The PDK used here is IHP SG13G2 with a modified .lib file: the timing, capacitance and power values were changed, while the .lef, .gds and wire RC files are unchanged. All results below are for the modified .lib, and differ from what the original PDK gives.

File: config.mk
export PLATFORM = ihp-sg13g2
export DESIGN_NAME = cmd_pkt_wrapper
export DESIGN_NICKNAME = d
export VERILOG_FILES = /design/src/rtl/cmd_pkt_pkg.sv /design/src/rtl/resp_tx_q.sv /design/src/rtl/cmd_pkt_wrapper.sv
export SDC_FILE = /design/constraint.sdc
export NUM_CORES = 1
export LEC_CHECK = 0
export BUFFER_PORTS_ARGS = -buffer_cell sg13g2_buf_2
export CAP_MARGIN = 20
export CORE_MARGIN = 24
export CORE_UTILIZATION = 60
export CTS_BUF_LIST = sg13g2_buf_4
export CTS_CLUSTER_SIZE = 7
export DETAILED_ROUTE_END_ITERATION = 12
export LIB_FILES = /design/modified/sg13g2_stdcell_typ_1p20V_25C.lib
export PLACE_DENSITY_LB_ADDON = 0.15
export SYNTH_ARGS = -nofsm -noshare
export SYNTH_HDL_FRONTEND = slang
export SYNTH_SLANG_ARGS = --single-unit
File: constraint.sdc
create_clock -name clk -period 1.8 [get_ports clk]
set_clock_uncertainty 0.15 [all_clocks]
set_input_delay 0.36 -clock clk [delete_from_list [all_inputs] [get_ports clk]]
set_output_delay 0.36 -clock clk [all_outputs]
set_load 0.005 [all_outputs]
File: src/rtl/cmd_pkt_pkg.sv
// rtl/cmd_pkt_pkg.sv - shared types and constants for the command packet wrapper
package cmd_pkt_pkg;

    typedef enum logic [1:0] {
        WAIT_CMD = 2'd0,
        WAIT_HI  = 2'd1,
        WAIT_LO  = 2'd2
    } rx_state_t;

    typedef enum logic {
        TX_IDLE = 1'b0,
        TX_BUSY = 1'b1
    } tx_state_t;

    localparam logic [7:0] RESP_ACK  = 8'hA5;

    // Command code range understood by the command-configuration stage
    localparam logic [7:0] CMD_FIRST = 8'h01;
    localparam logic [7:0] CMD_LAST  = 8'h08;

    function automatic logic is_known_cmd(input logic [7:0] code);
        return (code >= CMD_FIRST) && (code <= CMD_LAST);
    endfunction

endpackage

File: src/rtl/resp_tx_q.sv
// rtl/resp_tx_q.sv - response transmit FSM with a 1-deep pending byte buffer
module resp_tx_q
    import cmd_pkt_pkg::*;
(
    input  logic       clk,
    input  logic       rst_n,
    input  logic       send_resp,
    input  logic [7:0] resp,
    input  logic       tx_done,
    output logic       trmt,
    output logic [7:0] tx_data,
    output logic       resp_sent,
    output logic       resp_drop
);

    tx_state_t  state, state_nxt;
    logic [7:0] pend, pend_nxt;
    logic       pend_vld, pend_vld_nxt;
    logic [7:0] tx_data_nxt;
    logic       trmt_nxt, sent_nxt, drop_nxt;

    always_ff @(posedge clk or negedge rst_n) begin
        if (!rst_n) begin
            state     <= TX_IDLE;
            pend      <= 8'h00;
            pend_vld  <= 1'b0;
            tx_data   <= 8'h00;
            trmt      <= 1'b0;
            resp_sent <= 1'b0;
            resp_drop <= 1'b0;
        end else begin
            state     <= state_nxt;
            pend      <= pend_nxt;
            pend_vld  <= pend_vld_nxt;
            tx_data   <= tx_data_nxt;
            trmt      <= trmt_nxt;
            resp_sent <= sent_nxt;
            resp_drop <= drop_nxt;
        end
    end

    always_comb begin
        state_nxt    = state;
        pend_nxt     = pend;
        pend_vld_nxt = pend_vld;
        tx_data_nxt  = tx_data;
        trmt_nxt     = 1'b0;
        sent_nxt     = 1'b0;
        drop_nxt     = 1'b0;
        case (state)
            TX_IDLE: begin
                if (send_resp) begin
                    tx_data_nxt = resp;
                    trmt_nxt    = 1'b1;
                    state_nxt   = TX_BUSY;
                end
            end
            TX_BUSY: begin
                if (tx_done && pend_vld) begin
                    // Old pending goes out; a coincident request takes its slot
                    tx_data_nxt  = pend;
                    trmt_nxt     = 1'b1;
                    pend_vld_nxt = send_resp;
                    if (send_resp) pend_nxt = resp;
                end else if (tx_done) begin
                    if (send_resp) begin
                        tx_data_nxt = resp;
                        trmt_nxt    = 1'b1;
                    end else begin
                        state_nxt = TX_IDLE;
                        sent_nxt  = 1'b1;
                    end
                end else if (send_resp) begin
                    drop_nxt     = pend_vld;
                    pend_nxt     = resp;
                    pend_vld_nxt = 1'b1;
                end
            end
            default: state_nxt = TX_IDLE;
        endcase
    end

endmodule

File: src/rtl/cmd_pkt_wrapper.sv
// rtl/cmd_pkt_wrapper.sv - UART byte stream to 3-byte command packets, responses back out
module cmd_pkt_wrapper
    import cmd_pkt_pkg::*;
#(
    parameter int TMO_W = 22
) (
    input  logic        clk,
    input  logic        rst_n,
    input  logic        rx_rdy,
    input  logic [7:0]  rx_data,
    output logic        clr_rx_rdy,
    output logic        cmd_rdy,
    output logic [7:0]  cmd,
    output logic [15:0] data,
    input  logic        clr_cmd_rdy,
    input  logic        send_resp,
    input  logic [7:0]  resp,
    output logic        trmt,
    output logic [7:0]  tx_data,
    input  logic        tx_done,
    output logic        resp_sent,
    output logic        pkt_tmo,
    output logic        resp_drop
);

    rx_state_t        rx_state, rx_nxt;
    logic [7:0]       cmd_sh, hi_sh;
    logic [TMO_W-1:0] tmo_cnt;
    logic             tmo_hit, pkt_done;

    assign clr_rx_rdy = rx_rdy;

    // A byte landing on the all-ones cycle wins over the timeout
    assign tmo_hit = (rx_state != WAIT_CMD) && (&tmo_cnt) && !rx_rdy;

    always_ff @(posedge clk or negedge rst_n) begin
        if (!rst_n) rx_state <= WAIT_CMD;
        else        rx_state <= rx_nxt;
    end

    always_comb begin
        rx_nxt   = rx_state;
        pkt_done = 1'b0;
        case (rx_state)
            WAIT_CMD: if (rx_rdy) rx_nxt = WAIT_HI;
            WAIT_HI: begin
                if (rx_rdy)       rx_nxt = WAIT_LO;
                else if (tmo_hit) rx_nxt = WAIT_CMD;
            end
            WAIT_LO: begin
                if (rx_rdy) begin
                    rx_nxt   = WAIT_CMD;
                    pkt_done = 1'b1;
                end else if (tmo_hit) begin
                    rx_nxt = WAIT_CMD;
                end
            end
            default: rx_nxt = WAIT_CMD;
        endcase
    end

    always_ff @(posedge clk or negedge rst_n) begin
        if (!rst_n) begin
            cmd_sh  <= 8'h00;
            hi_sh   <= 8'h00;
            tmo_cnt <= '0;
        end else begin
            if (rx_rdy && rx_state == WAIT_CMD) cmd_sh <= rx_data;
            if (rx_rdy && rx_state == WAIT_HI)  hi_sh  <= rx_data;
            if (rx_state == WAIT_CMD || rx_rdy || tmo_hit) tmo_cnt <= '0;
            else                                           tmo_cnt <= tmo_cnt + TMO_W'(1);
        end
    end

    // Packet outputs move only on completion so downstream sees a stable packet
    always_ff @(posedge clk or negedge rst_n) begin
        if (!rst_n) begin
            cmd     <= 8'h00;
            data    <= 16'h0000;
            cmd_rdy <= 1'b0;
            pkt_tmo <= 1'b0;
        end else begin
            pkt_tmo <= tmo_hit;
            if (pkt_done) begin
                cmd     <= cmd_sh;
                data    <= {hi_sh, rx_data};
                cmd_rdy <= 1'b1;
            end else if (clr_cmd_rdy) begin
                cmd_rdy <= 1'b0;
            end
        end
    end

    resp_tx_q u_resp_tx_q (
        .clk       (clk),
        .rst_n     (rst_n),
        .send_resp (send_resp),
        .resp      (resp),
        .tx_done   (tx_done),
        .trmt      (trmt),
        .tx_data   (tx_data),
        .resp_sent (resp_sent),
        .resp_drop (resp_drop)
    );

endmodule

File: ihp-sg13g2_excerpts/config.mk
# From ihp-sg13g2/config.mk (excerpt)
# The design's config.mk overrides what is set with ?=.
export DONT_USE_CELLS += \
sg13g2_lgcp_1 \
sg13g2_sighold \
sg13g2_slgcp_1 \
sg13g2_dfrbp_2
export MIN_ROUTING_LAYER    ?= Metal2
export MAX_ROUTING_LAYER    ?= Metal5
File: ihp-sg13g2_excerpts/tech.lef
# From ihp-sg13g2/lef/sg13g2_tech.lef (excerpt)
LAYER Metal2
  TYPE ROUTING ;
  DIRECTION VERTICAL ;
  PITCH 0.48 ;
  WIDTH 0.20 ;
END Metal2
LAYER Metal3
  TYPE ROUTING ;
  DIRECTION HORIZONTAL ;
  PITCH 0.42 ;
  WIDTH 0.20 ;
END Metal3
LAYER Metal4
  TYPE ROUTING ;
  DIRECTION VERTICAL ;
  PITCH 0.48 ;
  WIDTH 0.20 ;
END Metal4
LAYER Metal5
  TYPE ROUTING ;
  DIRECTION HORIZONTAL ;
  PITCH 0.42 ;
  WIDTH 0.20 ;
END Metal5
# From ihp-sg13g2/lef/sg13g2_stdcell.lef (excerpt)
SITE CoreSite
  CLASS CORE ;
  SIZE 0.48 BY 3.78 ;
END CoreSite
File: ihp-sg13g2_excerpts/setRC.tcl
# From ihp-sg13g2/setRC.tcl (excerpt)
# kohm/um and pF/um, for estimates until the routed wires are extracted.
set_layer_rc -layer Metal2 -resistance 2.53519E-03 -capacitance 1.69121E-04
set_layer_rc -layer Metal3 -resistance 1.54329E-03 -capacitance 1.82832E-04
set_layer_rc -layer Metal4 -resistance 6.31424E-04 -capacitance 1.66454E-04
set_layer_rc -layer Metal5 -resistance 6.84051E-04 -capacitance 8.57431E-05
set_wire_rc -signal -resistance 2.07259E-03 -capacitance 1.73072E-04
set_wire_rc -clock -resistance 2.48603E-03 -capacitance 1.44812E-04
File: ihp-sg13g2_excerpts/modified/cells.lib
/* Modified .lib (not the original IHP SG13G2 values) */
/* An excerpt, not the whole library; the values are the modified ones that the flow read. It holds,
   for a selection of cell families, the type with the most total area after synthesis of run 1. It
   also covers part of the worst setup path after layout of run 1. Some of that path's arcs have
   their delay table, with only the index points near the path's slews and loads. Of an arc's
   conditions, only those that set its delay on the path are kept. Further tables are examples, with
   their first few index points only. Other cells, attributes and tables are omitted. */
/* /design/modified/sg13g2_stdcell_typ_1p20V_25C.lib (modified) */
library (sg13g2_stdcell_typ_1p20V_25C) {
  delay_model : table_lookup;
  capacitive_load_unit (1,pf);
  leakage_power_unit : "1pW";
  time_unit : "1ns";
  voltage_unit : "1V";
  nom_voltage : 1.2;
  power_lut_template (POWER_7x7ds1) {
    variable_1 : input_transition_time;
    variable_2 : total_output_net_capacitance;
  }
  lu_table_template (TIMING_DELAY_7x7ds1) {
    variable_1 : input_net_transition;
    variable_2 : total_output_net_capacitance;
  }
  power_lut_template (passive_POWER_7x1ds1) {
    variable_1 : input_transition_time;
  }
  cell (sg13g2_a21o_2) {
    area : 14.5152;
    pin (X) {
      direction : "output";
      function : "((A1*A2)+B1)";
      timing () {
        related_pin : "A1";
        timing_sense : positive_unate;
        timing_type : combinational;
        when : "!B1";
        cell_rise (TIMING_DELAY_7x7ds1) {
          index_1 ("0.0186, 0.0966, 0.174, 0.3294");
          index_2 ("0.001, 0.0468");
          values ( \
            "0.0785994, 0.149005", \
            "0.11285, 0.183792", \
            "0.137665, 0.209912", \
            "0.173949, 0.249716" \
          );
        }
      }
    }
    pin (A1) {
      direction : "input";
      capacitance : 0.00385531;
    }
    pin (A2) {
      direction : "input";
      capacitance : 0.00384687;
    }
    pin (B1) {
      direction : "input";
      capacitance : 0.00365554;
    }
  }
  cell (sg13g2_a21oi_1) {
    area : 9.072;
    cell_leakage_power : 42.3565;
    pin (Y) {
      direction : "output";
      function : "!((A1*A2)+B1)";
      timing () {
        related_pin : "B1";
        timing_sense : negative_unate;
        timing_type : combinational;
        when : "(A1 * !A2)";
        cell_fall (TIMING_DELAY_7x7ds1) {
          index_1 ("0.0966, 0.174");
          index_2 ("0.001, 0.0234, 0.039");
          values ( \
            "0.0400841, 0.109676, 0.144037", \
            "0.0506346, 0.141067, 0.181351" \
          );
        }
      }
    }
    pin (A1) {
      direction : "input";
      capacitance : 0.00400851;
    }
    pin (A2) {
      direction : "input";
      capacitance : 0.00405582;
    }
    pin (B1) {
      direction : "input";
      capacitance : 0.00382813;
    }
  }
  cell (sg13g2_and3_1) {
    area : 12.7008;
    cell_leakage_power : 96.7969;
    pin (X) {
      direction : "output";
      function : "(A*B*C)";
      timing () {
        related_pin : "A";
        timing_sense : positive_unate;
        timing_type : combinational;
        cell_rise (TIMING_DELAY_7x7ds1) {
          index_1 ("0.0186, 0.0966, 0.174");
          index_2 ("0.001, 0.0234");
          values ( \
            "0.0629303, 0.115856", \
            "0.08519, 0.138473", \
            "0.101394, 0.155751" \
          );
        }
      }
    }
    pin (A) {
      direction : "input";
      capacitance : 0.00306822;
    }
    pin (B) {
      direction : "input";
      capacitance : 0.00304244;
    }
    pin (C) {
      direction : "input";
      capacitance : 0.0030522;
    }
  }
  cell (sg13g2_buf_1) {
    area : 7.2576;
    cell_leakage_power : 55.1585;
    pin (X) {
      direction : "output";
      function : "A";
      timing () {
        related_pin : "A";
        timing_sense : positive_unate;
        timing_type : combinational;
        cell_rise (TIMING_DELAY_7x7ds1) {
          index_1 ("0.0186, 0.0966, 0.174");
          index_2 ("0.0234, 0.039");
          values ( \
            "0.0876394, 0.120757", \
            "0.113413, 0.146585", \
            "0.129792, 0.162901" \
          );
        }
      }
    }
    pin (A) {
      direction : "input";
      capacitance : 0.00251236;
    }
  }
  cell (sg13g2_dfrbpq_1) {
    area : 48.9888;
    cell_leakage_power : 285.889;
    pin (Q) {
      direction : "output";
      function : "IQ";
      timing () {
        related_pin : "CLK";
        timing_sense : non_unate;
        timing_type : rising_edge;
        cell_rise (TIMING_DELAY_7x7ds1) {
          index_1 ("0.0186, 0.0966, 0.174");
          index_2 ("0.0234, 0.039, 0.0648");
          values ( \
            "0.141796, 0.169518, 0.215515", \
            "0.166209, 0.194006, 0.239773", \
            "0.18256, 0.210349, 0.25611" \
          );
        }
      }
    }
    pin (CLK) {
      direction : "input";
      capacitance : 0.00288047;
      internal_power () {
        rise_power (passive_POWER_7x1ds1) {
          index_1 ("0.0186, 0.0966");
          values ( \
            "0.0173435, 0.016737" \
          );
        }
      }
    }
    pin (D) {
      direction : "input";
      capacitance : 0.0014764;
    }
    pin (RESET_B) {
      direction : "input";
      capacitance : 0.00529013;
    }
    ff (IQ,IQN) {
      clear : "RESET_B'";
      clocked_on : "CLK";
      next_state : "D";
    }
  }
  cell (sg13g2_inv_1) {
    area : 5.4432;
    cell_leakage_power : 27.0914;
    pin (Y) {
      direction : "output";
      function : "!(A)";
      timing () {
        related_pin : "A";
        timing_sense : negative_unate;
        timing_type : combinational;
        cell_rise (TIMING_DELAY_7x7ds1) {
          index_1 ("0.0186, 0.0966, 0.174");
          index_2 ("0.001, 0.0234, 0.039");
          values ( \
            "0.0164518, 0.0679175, 0.10251", \
            "0.0318667, 0.101903, 0.137874", \
            "0.0395674, 0.128824, 0.16899" \
          );
        }
      }
    }
    pin (A) {
      direction : "input";
      capacitance : 0.00272408;
    }
  }
  cell (sg13g2_mux2_1) {
    area : 18.144;
    cell_leakage_power : 157.657;
    pin (X) {
      direction : "output";
      function : "(!S*A0)+(S*A1)";
      timing () {
        related_pin : "A0";
        timing_sense : positive_unate;
        timing_type : combinational;
        cell_rise (TIMING_DELAY_7x7ds1) {
          index_1 ("0.0186, 0.0966");
          index_2 ("0.001, 0.0234, 0.039");
          values ( \
            "0.0769849, 0.1458, 0.189055", \
            "0.111591, 0.18073, 0.22408" \
          );
        }
      }
      internal_power () {
        related_pin : "S";
        rise_power (POWER_7x7ds1) {
          index_1 ("0.0186, 0.0966, 0.174");
          index_2 ("0.001, 0.0234");
          values ( \
            "0.0150674, 0.0156992", \
            "0.0149158, 0.0155156", \
            "0.014864, 0.0153463" \
          );
        }
      }
    }
    pin (A0) {
      direction : "input";
      capacitance : 0.00294738;
    }
    pin (A1) {
      direction : "input";
      capacitance : 0.00305769;
    }
    pin (S) {
      direction : "input";
      capacitance : 0.00535333;
    }
  }
  cell (sg13g2_nand4_1) {
    area : 10.8864;
    cell_leakage_power : 38.4602;
    pin (Y) {
      direction : "output";
      function : "!(A*B*C*D)";
      timing () {
        related_pin : "B";
        timing_sense : negative_unate;
        timing_type : combinational;
        cell_fall (TIMING_DELAY_7x7ds1) {
          index_1 ("0.0186, 0.0966");
          index_2 ("0.0234, 0.039, 0.0648");
          values ( \
            "0.169455, 0.252642, 0.390255", \
            "0.191233, 0.274828, 0.412957" \
          );
        }
      }
    }
    pin (A) {
      direction : "input";
      capacitance : 0.00373234;
    }
    pin (B) {
      direction : "input";
      capacitance : 0.00391344;
    }
    pin (C) {
      direction : "input";
      capacitance : 0.00393779;
    }
    pin (D) {
      direction : "input";
      capacitance : 0.00389914;
    }
  }
  cell (sg13g2_nor2_1) {
    area : 7.2576;
    cell_leakage_power : 48.0956;
    pin (Y) {
      direction : "output";
      function : "!(A+B)";
      internal_power () {
        related_pin : "B";
        rise_power (POWER_7x7ds1) {
          index_1 ("0.0186, 0.0966");
          index_2 ("0.001, 0.0234, 0.039");
          values ( \
            "0.00249055, 0.00295639, 0.00295918", \
            "0.00239755, 0.00267397, 0.00271358" \
          );
        }
      }
    }
    pin (A) {
      direction : "input";
      capacitance : 0.00374004;
    }
    pin (B) {
      direction : "input";
      capacitance : 0.00359044;
    }
  }
  cell (sg13g2_nor3_2) {
    area : 16.3296;
    pin (Y) {
      direction : "output";
      function : "!(A+B+C)";
      timing () {
        related_pin : "A";
        timing_sense : negative_unate;
        timing_type : combinational;
        cell_rise (TIMING_DELAY_7x7ds1) {
          index_1 ("0.174, 0.3294");
          index_2 ("0.001, 0.0468, 0.078");
          values ( \
            "0.0823312, 0.242706, 0.346096", \
            "0.0963998, 0.272102, 0.377176" \
          );
        }
      }
    }
    pin (A) {
      direction : "input";
      capacitance : 0.00708442;
    }
    pin (B) {
      direction : "input";
      capacitance : 0.00707471;
    }
    pin (C) {
      direction : "input";
      capacitance : 0.00685338;
    }
  }
  cell (sg13g2_o21ai_1) {
    area : 9.072;
    cell_leakage_power : 51.9224;
    pin (Y) {
      direction : "output";
      function : "!((A1+A2)*B1)";
      timing () {
        related_pin : "A1";
        timing_sense : negative_unate;
        timing_type : combinational;
        cell_rise (TIMING_DELAY_7x7ds1) {
          index_1 ("0.0186, 0.0966");
          index_2 ("0.001, 0.0234, 0.039");
          values ( \
            "0.0554784, 0.18561, 0.274717", \
            "0.0791391, 0.212507, 0.301848" \
          );
        }
      }
    }
    pin (A1) {
      direction : "input";
      capacitance : 0.00418072;
    }
    pin (A2) {
      direction : "input";
      capacitance : 0.00414234;
    }
    pin (B1) {
      direction : "input";
      capacitance : 0.00397994;
    }
  }
  cell (sg13g2_or4_1) {
    area : 14.5152;
    cell_leakage_power : 80.6709;
    pin (X) {
      direction : "output";
      function : "(A+B+C+D)";
      timing () {
        related_pin : "A";
        timing_sense : positive_unate;
        timing_type : combinational;
        cell_rise (TIMING_DELAY_7x7ds1) {
          index_1 ("0.0186, 0.0966");
          index_2 ("0.001, 0.0234");
          values ( \
            "0.0371525, 0.0754551", \
            "0.0608465, 0.0990649" \
          );
        }
      }
    }
    pin (A) {
      direction : "input";
      capacitance : 0.00357123;
    }
    pin (B) {
      direction : "input";
      capacitance : 0.00344607;
    }
    pin (C) {
      direction : "input";
      capacitance : 0.00340086;
    }
    pin (D) {
      direction : "input";
      capacitance : 0.00328756;
    }
  }
  cell (sg13g2_xnor2_1) {
    area : 14.5152;
    cell_leakage_power : 109.07;
    pin (Y) {
      direction : "output";
      function : "!(A^B)";
      timing () {
        related_pin : "A";
        timing_sense : non_unate;
        timing_type : combinational;
        cell_rise (TIMING_DELAY_7x7ds1) {
          index_1 ("0.0186, 0.0966");
          index_2 ("0.001, 0.0234, 0.039");
          values ( \
            "0.0543961, 0.186415, 0.276347", \
            "0.0819378, 0.218583, 0.308879" \
          );
        }
      }
    }
    pin (A) {
      direction : "input";
      capacitance : 0.00697102;
    }
    pin (B) {
      direction : "input";
      capacitance : 0.0063095;
    }
  }
}
(results with the modified .lib)
* After elaboration in Yosys (flattened, before gate mapping) *
Index checks and enable logic that the tools add are counted.

storage, ports and cells
  register bits after elaboration = 87
  input bits = 22
  logic and storage cells = 72

cells by class
  $add $sub $neg = 1
  equal/unequal tests = 5
  mux-type cells = 35
  bitwise logic cells = 1
  reduce and logical (&&, ||, !) cells = 15

operator list
  cell                                            count
  2-to-1 mux 8 bit                                6
  adder 22 x 1 -> 22 bit (second input constant)  1
  2-to-1 mux 22 bit                               1
  AND reduction 22 bit                            1
  2-to-1 mux 1 bit                                20
  one-hot mux 8 bit (2 select lines)              1
  2-to-1 mux 2 bit                                4
  one-hot mux 2 bit (3 select lines)              1
  nonzero test 2 bit                              3
  logical AND 1 bit                               5
  one-hot mux 1 bit (2 select lines)              2
  != test 3 bit (second input constant)           1
  AND reduction 3 bit                             1
  == test 2 x 1 -> 1 bit (second input constant)  1
  == test 2 bit (second input constant)           1
  logical NOT 2 bit                               1
  logical OR 1 bit                                2
  != test 2 x 1 -> 1 bit (second input constant)  1
  != test 2 bit (second input constant)           1
  AND reduction 2 bit                             1
  logical NOT 1 bit                               1
  NOT 1 bit                                       1

* Depth between registers and ports, before layout *
Gate-level depths: netlist of run 1.

  depth after elaboration = 6
  mapped depth = 6
  mapped depth without buffers = 4

* Modules after synthesis *
Synthesis of run 1 repeated with hierarchy kept, for this count alone.

unflattened totals
  cell total of the unflattened synthesis = 299
  area, all modules = 6847.5 µm²

modules (own cells, without submodules)
  module           instances  cells an instance  area each (µm²)  seq. area each (µm²)
  cmd_pkt_wrapper  1          229                5138.4           3233.3
  resp_tx_q        1          70                 1709.2           1028.8

* Least setup slack after synthesis of run 1 *
No wires, ideal clock.

  kind = input-to-reg
  from = input port rx_rdy
  to = register cmd[0]
  library setup time = 0.078 ns
  arrival = 0.799 ns
  required time = 1.572 ns
  setup slack = 0.773 ns
  cell stages on the path = 3
  path buffers = 1
  path through = nand2_1 > buf_1 > mux2_1

on the way
  cells in the longest elaborated chain, start to end = 2

RTL lines
  what                  RTL line               text
  start, declared       cmd_pkt_wrapper.sv:9   input logic rx_rdy,
  2-to-1 mux 1 bit      cmd_pkt_wrapper.sv:51  if (rx_rdy) begin
  2-to-1 mux 1 bit      cmd_pkt_wrapper.sv:44  case (rx_state)
  end signal, assigned  cmd_pkt_wrapper.sv:85  cmd <= cmd_sh;
  end, declared         cmd_pkt_wrapper.sv:13  output logic [7:0] cmd,

Every way passes these cells.
A chain may end at the register's enable or synchronous reset.

* Final worst setup path of run 1 *
  from = register tmo_cnt[0]
  to = register tmo_cnt[12]

on the way
  cells in the longest elaborated chain, start to end = 5
  elaborated cells between the ends (all ways) = 6

RTL lines
  what                                                                            RTL line               text
  start, declared                                                                 cmd_pkt_wrapper.sv:28  logic [TMO_W-1:0] tmo_cnt;
  start signal, assigned                                                          cmd_pkt_wrapper.sv:71  else tmo_cnt <= tmo_cnt + TMO_W'(1);
  parallel branches: the longest is 4 deep, another holds adder 22 x 1 -> 22 bit  --
  2-to-1 mux 22 bit (*)                                                           cmd_pkt_wrapper.sv:70  if (rx_state == WAIT_CMD || rx_rdy || tmo_hit) tmo_cnt <= '0;

Every way passes the cells marked *.

* The excerpt's cells in the synthesized netlist of run 1 *
cells by type
  library cell      count  total area (µm²)
  dfrbpq_1          87     4262.0
  mux2_1            51     925.3
  nor2_1            30     217.7
  a21oi_1           21     190.5
  and3_1            10     127.0
  nand4_1           11     119.8
  xnor2_1           7      101.6
  o21ai_1           11     99.8
  buf_1             10     72.6
  or4_1             3      43.5
  inv_1             6      32.7
  nor3_2            1      16.3
  a21o_2            1      14.5
  other types (17)  59     609.6
  total             308    6833.0

* Cell delays on the worst setup path of the routed design of run 1 *
With extracted wires. A load is pins plus wire; the timer also models wire resistance, so a delay can differ from the table's value at that load.

start of the path
  kind = reg-to-reg
  clock arrival at the launching flip-flop = 0.2122 ns

arcs
  library cell  pins      edge in and out  wire delay to the input (ns)  slew at the input (ns)  load (pF)  cell delay (ns)  arrival at the output (ns)
  dfrbpq_1      CLK to Q  rise to rise     0.0000                        0.0339                  0.0302     0.1586           0.3708
  nand4_1       B to Y    rise to fall     0.0002                        0.0819                  0.0372     0.2609           0.6319
  nor3_2        A to Y    fall to rise     0.0007                        0.2887                  0.0302     0.2020           0.8346
  a21o_2        A1 to X   rise to rise     0.0002                        0.1734                  0.0323     0.1867           1.0215
  buf_1         A to X    rise to rise     0.0002                        0.0753                  0.0382     0.1374           1.1592
  a21oi_1       B1 to Y   rise to fall     0.0001                        0.1223                  0.0033     0.0513           1.2106

end of the path
  arrival = 1.2106 ns
  required time = 1.7900 ns
  setup slack = 0.5794 ns

(results with the modified .lib)
==> results.md, run 1 <==
- Status: finished, violations left
- Failing checks: fanout limit
- Max-cap violation count: 0
- Pin count of the biggest net entering global routing: 17
- Initial drt markers: 165
- Taps Inserted: 0
- Worst reg2reg setup slack: 0.58 ns
- Port-buffer cells: 59
- Most frequent cells in the layout: dfrbpq_1, buf_2, mux2_1
- Bufs on Longest Clock Path: 2
- Multi-input gate area: 2430 sq um
- Routability congestion estimate: 0.519
- Clk sink count: 87
- Post-CTS sizing: 0
- Area contributors post-synth: dfrbpq_1, mux2_1, nor2_1
- Post-synth top area cell: dfrbpq_1
- Final Hold Viols: 0
- Residual DRC: 0
- Synthesized flop and latch total: 87
- Vias: 2,516
- Post-synthesis cell count: 308
- TritonCTS clock tree: built
- Power per cell area: 1010 nW/um^2
- Vias/cell: 6.21
- Non-Filler Instances: 405
- Clock transition at path regs: 0.04 ns
- Leak pwr: 157 nW
- Storage cell area: 4260 sq um
- Core area: 10,900 sq um
- Rel. slew slack: 0.873
- WL/cell: 27.1 microns
- Clk root buf: buf_4
- Actual slew at the worst max-slew pin: 0.318 ns
- HPWL after detailed placement: 8350 microns
- Worst hold-check path type: reg2reg
- Setup Fix Bufs, Post-CTS: 0
- Final wirelength: 11,000 microns
- Most common cell after layout, fill and taps aside: dfrbpq_1
- Minimum clock period: 1.22 ns
- Number of hold buffers added after cts: 0
- Die H: 155 microns
- Synth Cell Area: 6830 sq um
- Drt first pass iters: 4
- WP data arrival: 1.21 ns
- Worst Path Required: 1.79 ns
- Total track usage: 0.0647
- Pwr Total: 7.79 mW
- Startpoint class of the critical path: register
- Fin nets: 420
- Skew-Pair Late Insertion Delay: 0.22 ns
- Synth unique cells: 30
- Worst vdd ir: 0.00690 V
- Ports: 60
- Num rows: 27
- Share of layout cells above drive strength 1: 0.200
- Avg Inst Size Synth: 22.2 sq um
- Fmax achieved: 819 MHz
- # H-tree levels: 4
- RSZ-0062 raised after global routing: false
- Placed Instances: 379
- Fin. max-slew vios: 0
- Fill cells: 450
- Final setup fails: 0
- Chip Width: 155 microns
- GRT overflow: 0
- CTS Buf Count: 17
- Initial antenna violation count: 0
- Global-route wire length before repair: 17,300 microns
- ANT cells: 0
- Vias in the first global route: 2,665
- Setup TNS: 0 ns
- P&R area growth vs syn: 13.2%
- Kind of critical path: reg2reg
- Synth top area share: 0.624
- Crit Path Max Fanout: 8
- Routed Antenna Nets: 0
- Seq/Total Area, Yosys: 0.624
- Net Count, Synth: 330
- YS warnings: 1
- Die Area: 23,900 sq um
- Max-fanout violation count: 1
- Initial core utilization: 0.628
- Tcrit/Tclk final: 0.678
- CP Capture Type: register
[area by class of cell]
cell class	instances	share of cell area
clock buffer	17	0.0319
clock inverter	9	0.00633
inverter	6	0.00422
multi-input combinational	203	0.315
sequential	87	0.551
timing repair buffer	83	0.0920
[critical path: stages (launching register included)]
cell	delay [ns]
dfrbpq_1	0.16
nand4_1	0.26
nor3_2	0.20
a21o_2	0.19
buf_1	0.14
a21oi_1	0.05
[synthesized netlist by cell type]
master and n:
and4_1 4, and2_1 8, buf_2 1, inv_1 6, buf_1 10, nor3_1 5, buf_8 1, nand4_1 11
a21o_1 2, xnor2_1 7, nor2b_1 2, or4_1 3, mux2_1 51, nand3b_1 3, or2_1 1, nor4_1 2
and3_1 10, nand2b_1 2, a21oi_1 21, nand3_1 6, or3_2 1, a21o_2 1, o21ai_1 11, nor4_2 1
nor2_1 30, or3_1 1, xor2_1 4, dfrbpq_1 87, nand2_1 15, nor3_2 1
[cell families after synthesis]
group | Yosys count | share of synthesized area
XOR/XNOR | 11 | 0.0234
AND/OR/NAND/NOR | 106 | 0.149
multiplexers | 51 | 0.135
AO/OA/AOI/OAI | 35 | 0.0483
flip-flops | 87 | 0.624
buffers and inverters | 18 | 0.0202
[power by group]
group | total (mW) | switching, mW | internal (mW)
logic | 1.25 | 0.384 | 0.867
clock network | 0.973 | 0.433 | 0.540
registers | 5.56 | 0.226 | 5.34
[path summary, 6_finish.rpt]
kind / cells after the start / start / endpoint
worst max-delay path: 5 / tmo_cnt[0] / tmo_cnt[12]
worst min-delay path: 2 / cmd_rdy / cmd_rdy
worst max register to register: 5 / tmo_cnt[0] / tmo_cnt[12]
worst min register to register: 2 / cmd_rdy / cmd_rdy
max in group asynchronous: 3 / rst_n / cmd[5]
min in group asynchronous: 1 / rst_n / tmo_cnt[17]
[metal layers]
layer,global-route usage,up-vias,routed length (microns)
Metal2,0.165,1137,6030
Metal5,0,-,0
Metal4,0,0,151
Metal1,-,1348,-
Metal3,0.101,31,4790
[through the flow]
step / util / hold WS (ns) / cell area [sq um] / setup slack (ns)
after floorplan: - / 0.0376 / 6830 / 0.773
after CTS: 0.711 / 0.0493 / 7730 / 0.557
after global placement: 0.684 / 0.0399 / 7440 / 0.555
final: 0.711 / 0.0490 / 7730 / 0.579
after detailed placement: 0.684 / 0.0426 / 7440 / 0.506
after global routing: 0.711 / 0.0710 / 7730 / 0.453
[flip-flops by register name, indices dropped and copies added (netlist names)]
register	flops
pkt_tmo	1
rx_state	2
cmd_sh	8
u_resp_tx_q.trmt	1
u_resp_tx_q.tx_data	8
u_resp_tx_q.resp_sent	1
cmd_rdy	1
u_resp_tx_q.pend_vld	1
tmo_cnt	22
cmd	8
hi_sh	8
data	16
u_resp_tx_q.resp_drop	1
u_resp_tx_q.state	1
u_resp_tx_q.pend	8
No activity file was read; power rests on OpenSTA's default activity.
==> run 2, diff against run 1 <==
--- a/config.mk
+++ b/config.mk
@@ -8,7 +8,7 @@
 export BUFFER_PORTS_ARGS = -buffer_cell sg13g2_buf_2
 export CAP_MARGIN = 20
 export CORE_MARGIN = 24
-export CORE_UTILIZATION = 60
+export CORE_UTILIZATION = 52
 export CTS_BUF_LIST = sg13g2_buf_4
 export CTS_CLUSTER_SIZE = 7
 export DETAILED_ROUTE_END_ITERATION = 12
==> constraint.sdc (replaced) <==
create_clock -name clk -period 1.1 [get_ports clk]
set_clock_uncertainty 0.15 [all_clocks]
set_input_delay 0.22 -clock clk [delete_from_list [all_inputs] [get_ports clk]]
set_output_delay 0.22 -clock clk [all_outputs]
set_load 0.005 [all_outputs]
(results with the modified .lib)
==> results.md, run 2 (synthesis gave the netlist of run 1 again) <==
- Storage cell area: 4260 sq um (unchanged)
- Core area: 12,500 sq um (+15%)
- Power per cell area: 1610 nW/um^2 (+60%)
- Metal3 WL: 4980 microns (+4.1%)
- Clock transition at path regs: 0.04 ns (about the same)
- Startpoint class of the critical path: register
- Fin. max-slew vios: 0 (unchanged)
- Global-route wire length before repair: 17,800 microns (+2.7%)
- Bufs on Longest Clock Path: 2 (unchanged)
- Pin count of the biggest net entering global routing: 17 (unchanged)
- Status: finished, violations left
- Max-fanout violation count: 1 (unchanged)
- Leak pwr: 212 nW (+35%)
- Final setup fails: 0 (unchanged)
- Ports: 60 (unchanged)
- Fmax achieved: 969 MHz (+18%)
- Pint: 11.1 mW (+65%)
- Failing checks: fanout limit
- Share of layout cells above drive strength 1: 0.226 (+0.0262)
- Vias in the first global route: 2,759 (+3.5%)
- Initial drt markers: 107 (-35%)
- CP Capture Type: register
- Chip Width: 163 microns (+5.1%)
- RSZ-0062 raised after global routing: false
- Vias: 2,637 (+4.8%)
- Fill cells: 619 (+38%)
- P&R area growth vs syn: 16.3%
- Kind of critical path: reg2reg
- Num rows: 29 (+7.4%)
- Flop pwr share: 0.708 (-0.006)
- Initial core utilization: 0.546 (-0.0827)
- Switching part of the total: 0.133 (-0.000606)
- Residual DRC: 0 (unchanged)
- Metal2 WL: 6070 microns (+0.71%)
- Fin nets: 435 (+3.6%)
- Worst Path Required: 1.09 ns (-0.70 ns)
- # H-tree levels: 4 (unchanged)
- GRT overflow: 0 (unchanged)
- Worst vdd ir: 0.0167 V (+140%)
- Post-Route Utilization: 0.635 (-0.0766)
- Post-CTS sizing: 0 (unchanged)
- Worst hold-check path type: in2reg
- Routed Antenna Nets: 0 (unchanged)
- Clk sink count: 87 (unchanged)
- Die H: 163 microns (+5.1%)
- Die Area: 26,400 sq um (+10%)
- TritonCTS clock tree: built
- Largest reg by FF count: tmo_cnt
- Most frequent cells in the layout: dfrbpq_1, buf_2, mux2_1
- WL/cell: 26.7 microns (-1.6%)
- Most common cell after layout, fill and taps aside: dfrbpq_1
- Actual slew at the worst max-slew pin: 0.301 ns (-0.0166 ns)
- HPWL after detailed placement: 8600 microns (+3.0%)
- Total track usage: 0.0594 (-0.00532)
- Max-cap violation count: 0 (unchanged)
- Multi-input gate area: 2430 sq um (unchanged)
- Port-buffer cells: 59 (unchanged)
- Clk root buf: buf_4
- Rel. slew slack: 0.880 (+0.00663)
- Setup TNS: 0 ns (unchanged)
- WP data arrival: 1.02 ns (-0.19 ns)
- Initial antenna violation count: 0 (unchanged)
- Crit Path Max Fanout: 8 (unchanged)
- Final wirelength: 11,200 microns (+2.0%)
- Taps Inserted: 0 (unchanged)
- Routability congestion estimate: 0.522 (+0.54%)
- Sw power: 1.71 mW (+64%)
- Comb pwr share: 0.167 (+0.006)
- Clock power frac: 0.125 (about the same)
- Pwr Total: 12.8 mW (+65%)
- CTS Buf Count: 17 (unchanged)
- Drt first pass iters: 4 (unchanged)
- Minimum clock period: 1.03 ns (-0.188 ns)
- Skew-Pair Late Insertion Delay: 0.22 ns (about the same)
- Biggest regs: tmo_cnt x22, data x16
- Final instance area: 7950 sq um (+2.7%)
- Placed Instances: 392 (+3.4%)
- Non-Filler Instances: 420 (+3.7%)
- Cell Area, Placed: 7620 sq um (+2.4%)
- Tcrit/Tclk final: 0.939 (+0.261)
- Max reg flops: 22 (unchanged)
- Vias/cell: 6.28 (+1.1%)
- Final Hold Viols: 0 (unchanged)
- WL Metal4: 136 microns (-9.9%)
- ANT cells: 0 (unchanged)
## run 2: cell count changes in the layout (fill, tap and decap cells not counted)
| cell | delta |
|---|---|
| dlygate4sd3_1 | +2 |
| buf_4 | +3 |
| buf_1 | -1 |
| buf_8 | +3 |
| buf_2 | +8 |
## run 2: cell type report
cell class,count,share of cell area
Inverter,6,0.00411
Sequential cell,87,0.536
Multi-Input combinational cell,203,0.306
Clock buffer,17,0.0311
Timing Repair Buffer,98,0.116
Clock inverter,9,0.00616
## run 2: final timing paths
| path | from | end | slack (ns) | cells after the start |
|---|---|---|---|---|
| setup / recovery | tmo_cnt[0] | tmo_cnt[21] | 0.07 | 5 |
| hold / removal | resp[7] | u_resp_tx_q.pend[7] | 0.02 | 2 |
| setup reg to reg | tmo_cnt[0] | tmo_cnt[21] | 0.07 | 5 |
| hold reg to reg | cmd_rdy | cmd_rdy | 0.06 | 2 |
| max in group asynchronous | rst_n | u_resp_tx_q.tx_data[4] | 0.46 | 3 |
| min in group asynchronous | rst_n | tmo_cnt[16] | 0.04 | 1 |
## run 2: stage by stage
stage	worst slack, ns	hold WS (ns)
2_1_floorplan	0.0867	0.0376
4_1_cts	0.0710	0.00536
3_5_place_dp	0.0673	0.0545
5_1_grt	0.0208	0.000301
3_3_place_gp	0.0784	0.0409
6_report	0.0675	0.0198
## run 2: power groups by stage
stage               clock [mW]  combinational (mW)  sequential (mW)
global route              1.76                2.33             9.16
floorplan                    0                1.29             9.08
CTS                       1.63                2.19             9.09
global placement             0                2.14             9.14
detailed placement           0                2.17             9.16
finish                    1.60                2.15             9.08
## run 2: metal layers
layer / share of wire / global-route usage / vias up
Metal1: - / - / 1375
Metal2: 0.54 / 0.146 / 1224
Metal3: 0.45 / 0.0970 / 38
Metal4: 0.012 / 0 / 0
Metal5: 0 / 0 / -
## run 2: worst max-delay path, stage by stage (launching register included)
cell and delay, ns:
dfrbpq_1 0.16, nand4_1 0.08, buf_1 0.11, or3_2 0.15, nor3_1 0.12, mux2_1 0.19
## run 2: repair_timing
action | CTS | global route
endpoints found under the setup margin | 0 | 0
setup buffers | 0 | 0
hold buffers | 1 | 1
endpoints found under the hold margin | 1 | 1
==> run 3, diff against run 2 <==
--- a/config.mk
+++ b/config.mk
@@ -13,7 +13,7 @@
 export CTS_CLUSTER_SIZE = 7
 export DETAILED_ROUTE_END_ITERATION = 12
 export LIB_FILES = /design/modified/sg13g2_stdcell_typ_1p20V_25C.lib
-export PLACE_DENSITY_LB_ADDON = 0.15
+export PLACE_DENSITY = 0.86
 export SYNTH_ARGS = -nofsm -noshare
 export SYNTH_HDL_FRONTEND = slang
 export SYNTH_SLANG_ARGS = --single-unit
(results with the modified .lib)
==> results.md, run 3 (synthesis gave the netlist of run 1 again) <==
- HPWL after detailed placement: 8930 microns (+3.9%)
- Pwr Total: 12.8 mW (about the same)
- Setup TNS: 0 ns (unchanged)
- Max-cap violation count: 0 (unchanged)
- Worst-path cell chain: nand4_1 -> buf_1 -> or3_2 -> buf_1 -> or4_1 -> a21oi_1
- Routability congestion estimate: 0.539 (+3.3%)
- Clk root buf: buf_4
- Bufs on Longest Clock Path: 2 (unchanged)
- ANT cells: 0 (unchanged)
- Worst hold-check path type: in2reg
- Pint: 11.1 mW (+0.15%)
- Residual DRC: 0 (unchanged)
- Final wirelength: 11,400 microns (+1.9%)
- Flop pwr share: 0.709 (about the same)
- Drt first pass iters: 4 (unchanged)
- Status: finished, violations left
- Metal2 WL: 6480 microns (+6.7%)
- Final setup fails: 0 (unchanged)
- RSZ-0062 raised after global routing: false
- Post-Route Utilization: 0.637 (+0.00203)
- Die Area: 26,400 sq um (unchanged)
- Initial antenna violation count: 0 (unchanged)
- TritonCTS clock tree: built
- Largest reg by FF count: tmo_cnt
- P&R area growth vs syn: 16.7%
- Skew-Pair Late Insertion Delay: 0.22 ns (about the same)
- Most common cell after layout, fill and taps aside: dfrbpq_1
- Total track usage: 0.0609 (+0.00158)
- Worst Path Required: 1.09 ns (about the same)
- Actual slew at the worst max-slew pin: 0.302 ns (+0.000990 ns)
- Failing checks: fanout limit
- Minimum clock period: 1.04 ns (+0.00528 ns)
- Fmax achieved: 964 MHz (-0.51%)
- Global-route wire length before repair: 18,100 microns (+1.6%)
- Clk sink count: 87 (unchanged)
- GRT overflow: 0 (unchanged)
- Max-fanout violation count: 1 (unchanged)
- Pin count of the biggest net entering global routing: 17 (unchanged)
- CP Capture Type: register
- Die H: 163 microns (unchanged)
- Sw power: 1.70 mW (-0.31%)
- Routed Antenna Nets: 0 (unchanged)
- Most frequent cells in the layout: dfrbpq_1, buf_2, mux2_1
- Final instance area: 7970 sq um (+0.32%)
- Core area: 12,500 sq um (unchanged)
- Ports: 60 (unchanged)
- WP data arrival: 1.03 ns (about the same)
- Final Hold Viols: 0 (unchanged)
- Metal3 WL: 4770 microns (-4.3%)
- Vias in the first global route: 2,743 (-0.58%)
- Leak pwr: 218 nW (+2.6%)
- Fin. max-slew vios: 0 (unchanged)
- Comb pwr share: 0.168 (about the same)
- Tcrit/Tclk final: 0.943 (+0.00480)
- Fin nets: 438 (+0.69%)
- Vias/cell: 6.23 (-0.78%)
- Taps Inserted: 0 (unchanged)
- Vias: 2,635 (-0.076%)
- Crit-path slowest cell: dfrbpq_1
- Critical Path Most Common Cell: buf_1
- CTS Buf Count: 17 (unchanged)
- Crit path max-delay family: simple AND/OR/NAND/NOR gates
- Number of hold buffers added after cts: 2 (+1)
- Post-CTS sizing: 0 (unchanged)
- Fill cells: 571 (-7.8%)
- Critical path buffers and inverters: 2 (+1)
- Port-buffer cells: 59 (unchanged)
- Worst vdd ir: 0.0112 V (-33%)
- Initial drt markers: 141 (+32%)
- Fin Hold WS: 0.0187 ns (-0.00117 ns)
- Crit Path Max Fanout: 7 (-1)
- # H-tree levels: 4 (unchanged)
- Chip Width: 163 microns (unchanged)
- Startpoint class of the critical path: register
- Share of layout cells above drive strength 1: 0.225 (-0.00160)
- Cell Area, Placed: 7610 sq um (about the same)
- Initial core utilization: 0.546 (unchanged)
- Biggest regs: tmo_cnt x22, data x16
- WL Metal4: 153 microns (+13%)
- Max reg flops: 22 (unchanged)
- Clock power frac: 0.123 (-0.002)
- Num rows: 29 (unchanged)
- Rel. slew slack: 0.879 (about the same)
- Kind of critical path: reg2reg
- Clock transition at path regs: 0.03 ns (about the same)
- Setup Fix Bufs, Post-CTS: 0 (unchanged)
- WL/cell: 27.0 microns (+1.2%)
- Max incr delay on CP: 0.16 ns (-0.03 ns)
- Switching part of the total: 0.133 (-0.000527)
- Power per cell area: 1610 nW/um^2 (-0.23%)
==> run 3: layer usage <==
layer,GRT usage,part of all wire
Metal2,0.163,0.57
Metal3,0.0891,0.42
Metal4,0,0.013
Metal5,0,0
==> run 3: path summary, 6_finish.rpt <==
path / cells past startpoint / slack, ns / endpoint / startpoint
max: 6 / 0.06 / tmo_cnt[17] / tmo_cnt[0]
min: 3 / 0.02 / u_resp_tx_q.resp_sent / tx_done
max reg2reg: 6 / 0.06 / tmo_cnt[17] / tmo_cnt[0]
min reg2reg: 2 / 0.05 / cmd_rdy / cmd_rdy
max in group asynchronous: 3 / 0.51 / data[10] / rst_n
min in group asynchronous: 1 / 0.03 / u_resp_tx_q.resp_sent / rst_n
==> run 3: layout make-up <==
type	instances	area, sq um	share of cell area
clock inverters	9	49.0	0.00614
inverters	6	32.7	0.00410
repair buffers	101	949	0.119
flip-flops and latches	87	4260	0.535
clock buffers	17	247	0.0310
multi-input cells	203	2430	0.305
==> run 3: tightest hold or removal path, delay by kind of cell <==
kind,cells,cell delay [ns]
buffers and inverters,1,0.06
and+or+nand+nor,2,0.08
==> run 3: power by group through the flow <==
stage               Clock, mW  Sequential (mW)  Combinational, mW
floorplan                   0             9.08               1.29
global placement            0             9.14               2.13
detailed placement          0             9.18               2.18
CTS                      1.60             9.12               2.20
global route             1.73             9.19               2.33
finish                   1.57             9.11               2.16
==> run 3: through the flow <==
step                      instances  worst slack, ns
final                           423           0.0622
after detailed placement        393           0.0738
after global placement          393            0.103
after global routing            423           0.0265
after floorplan                 308           0.0867
after CTS                       421           0.0690
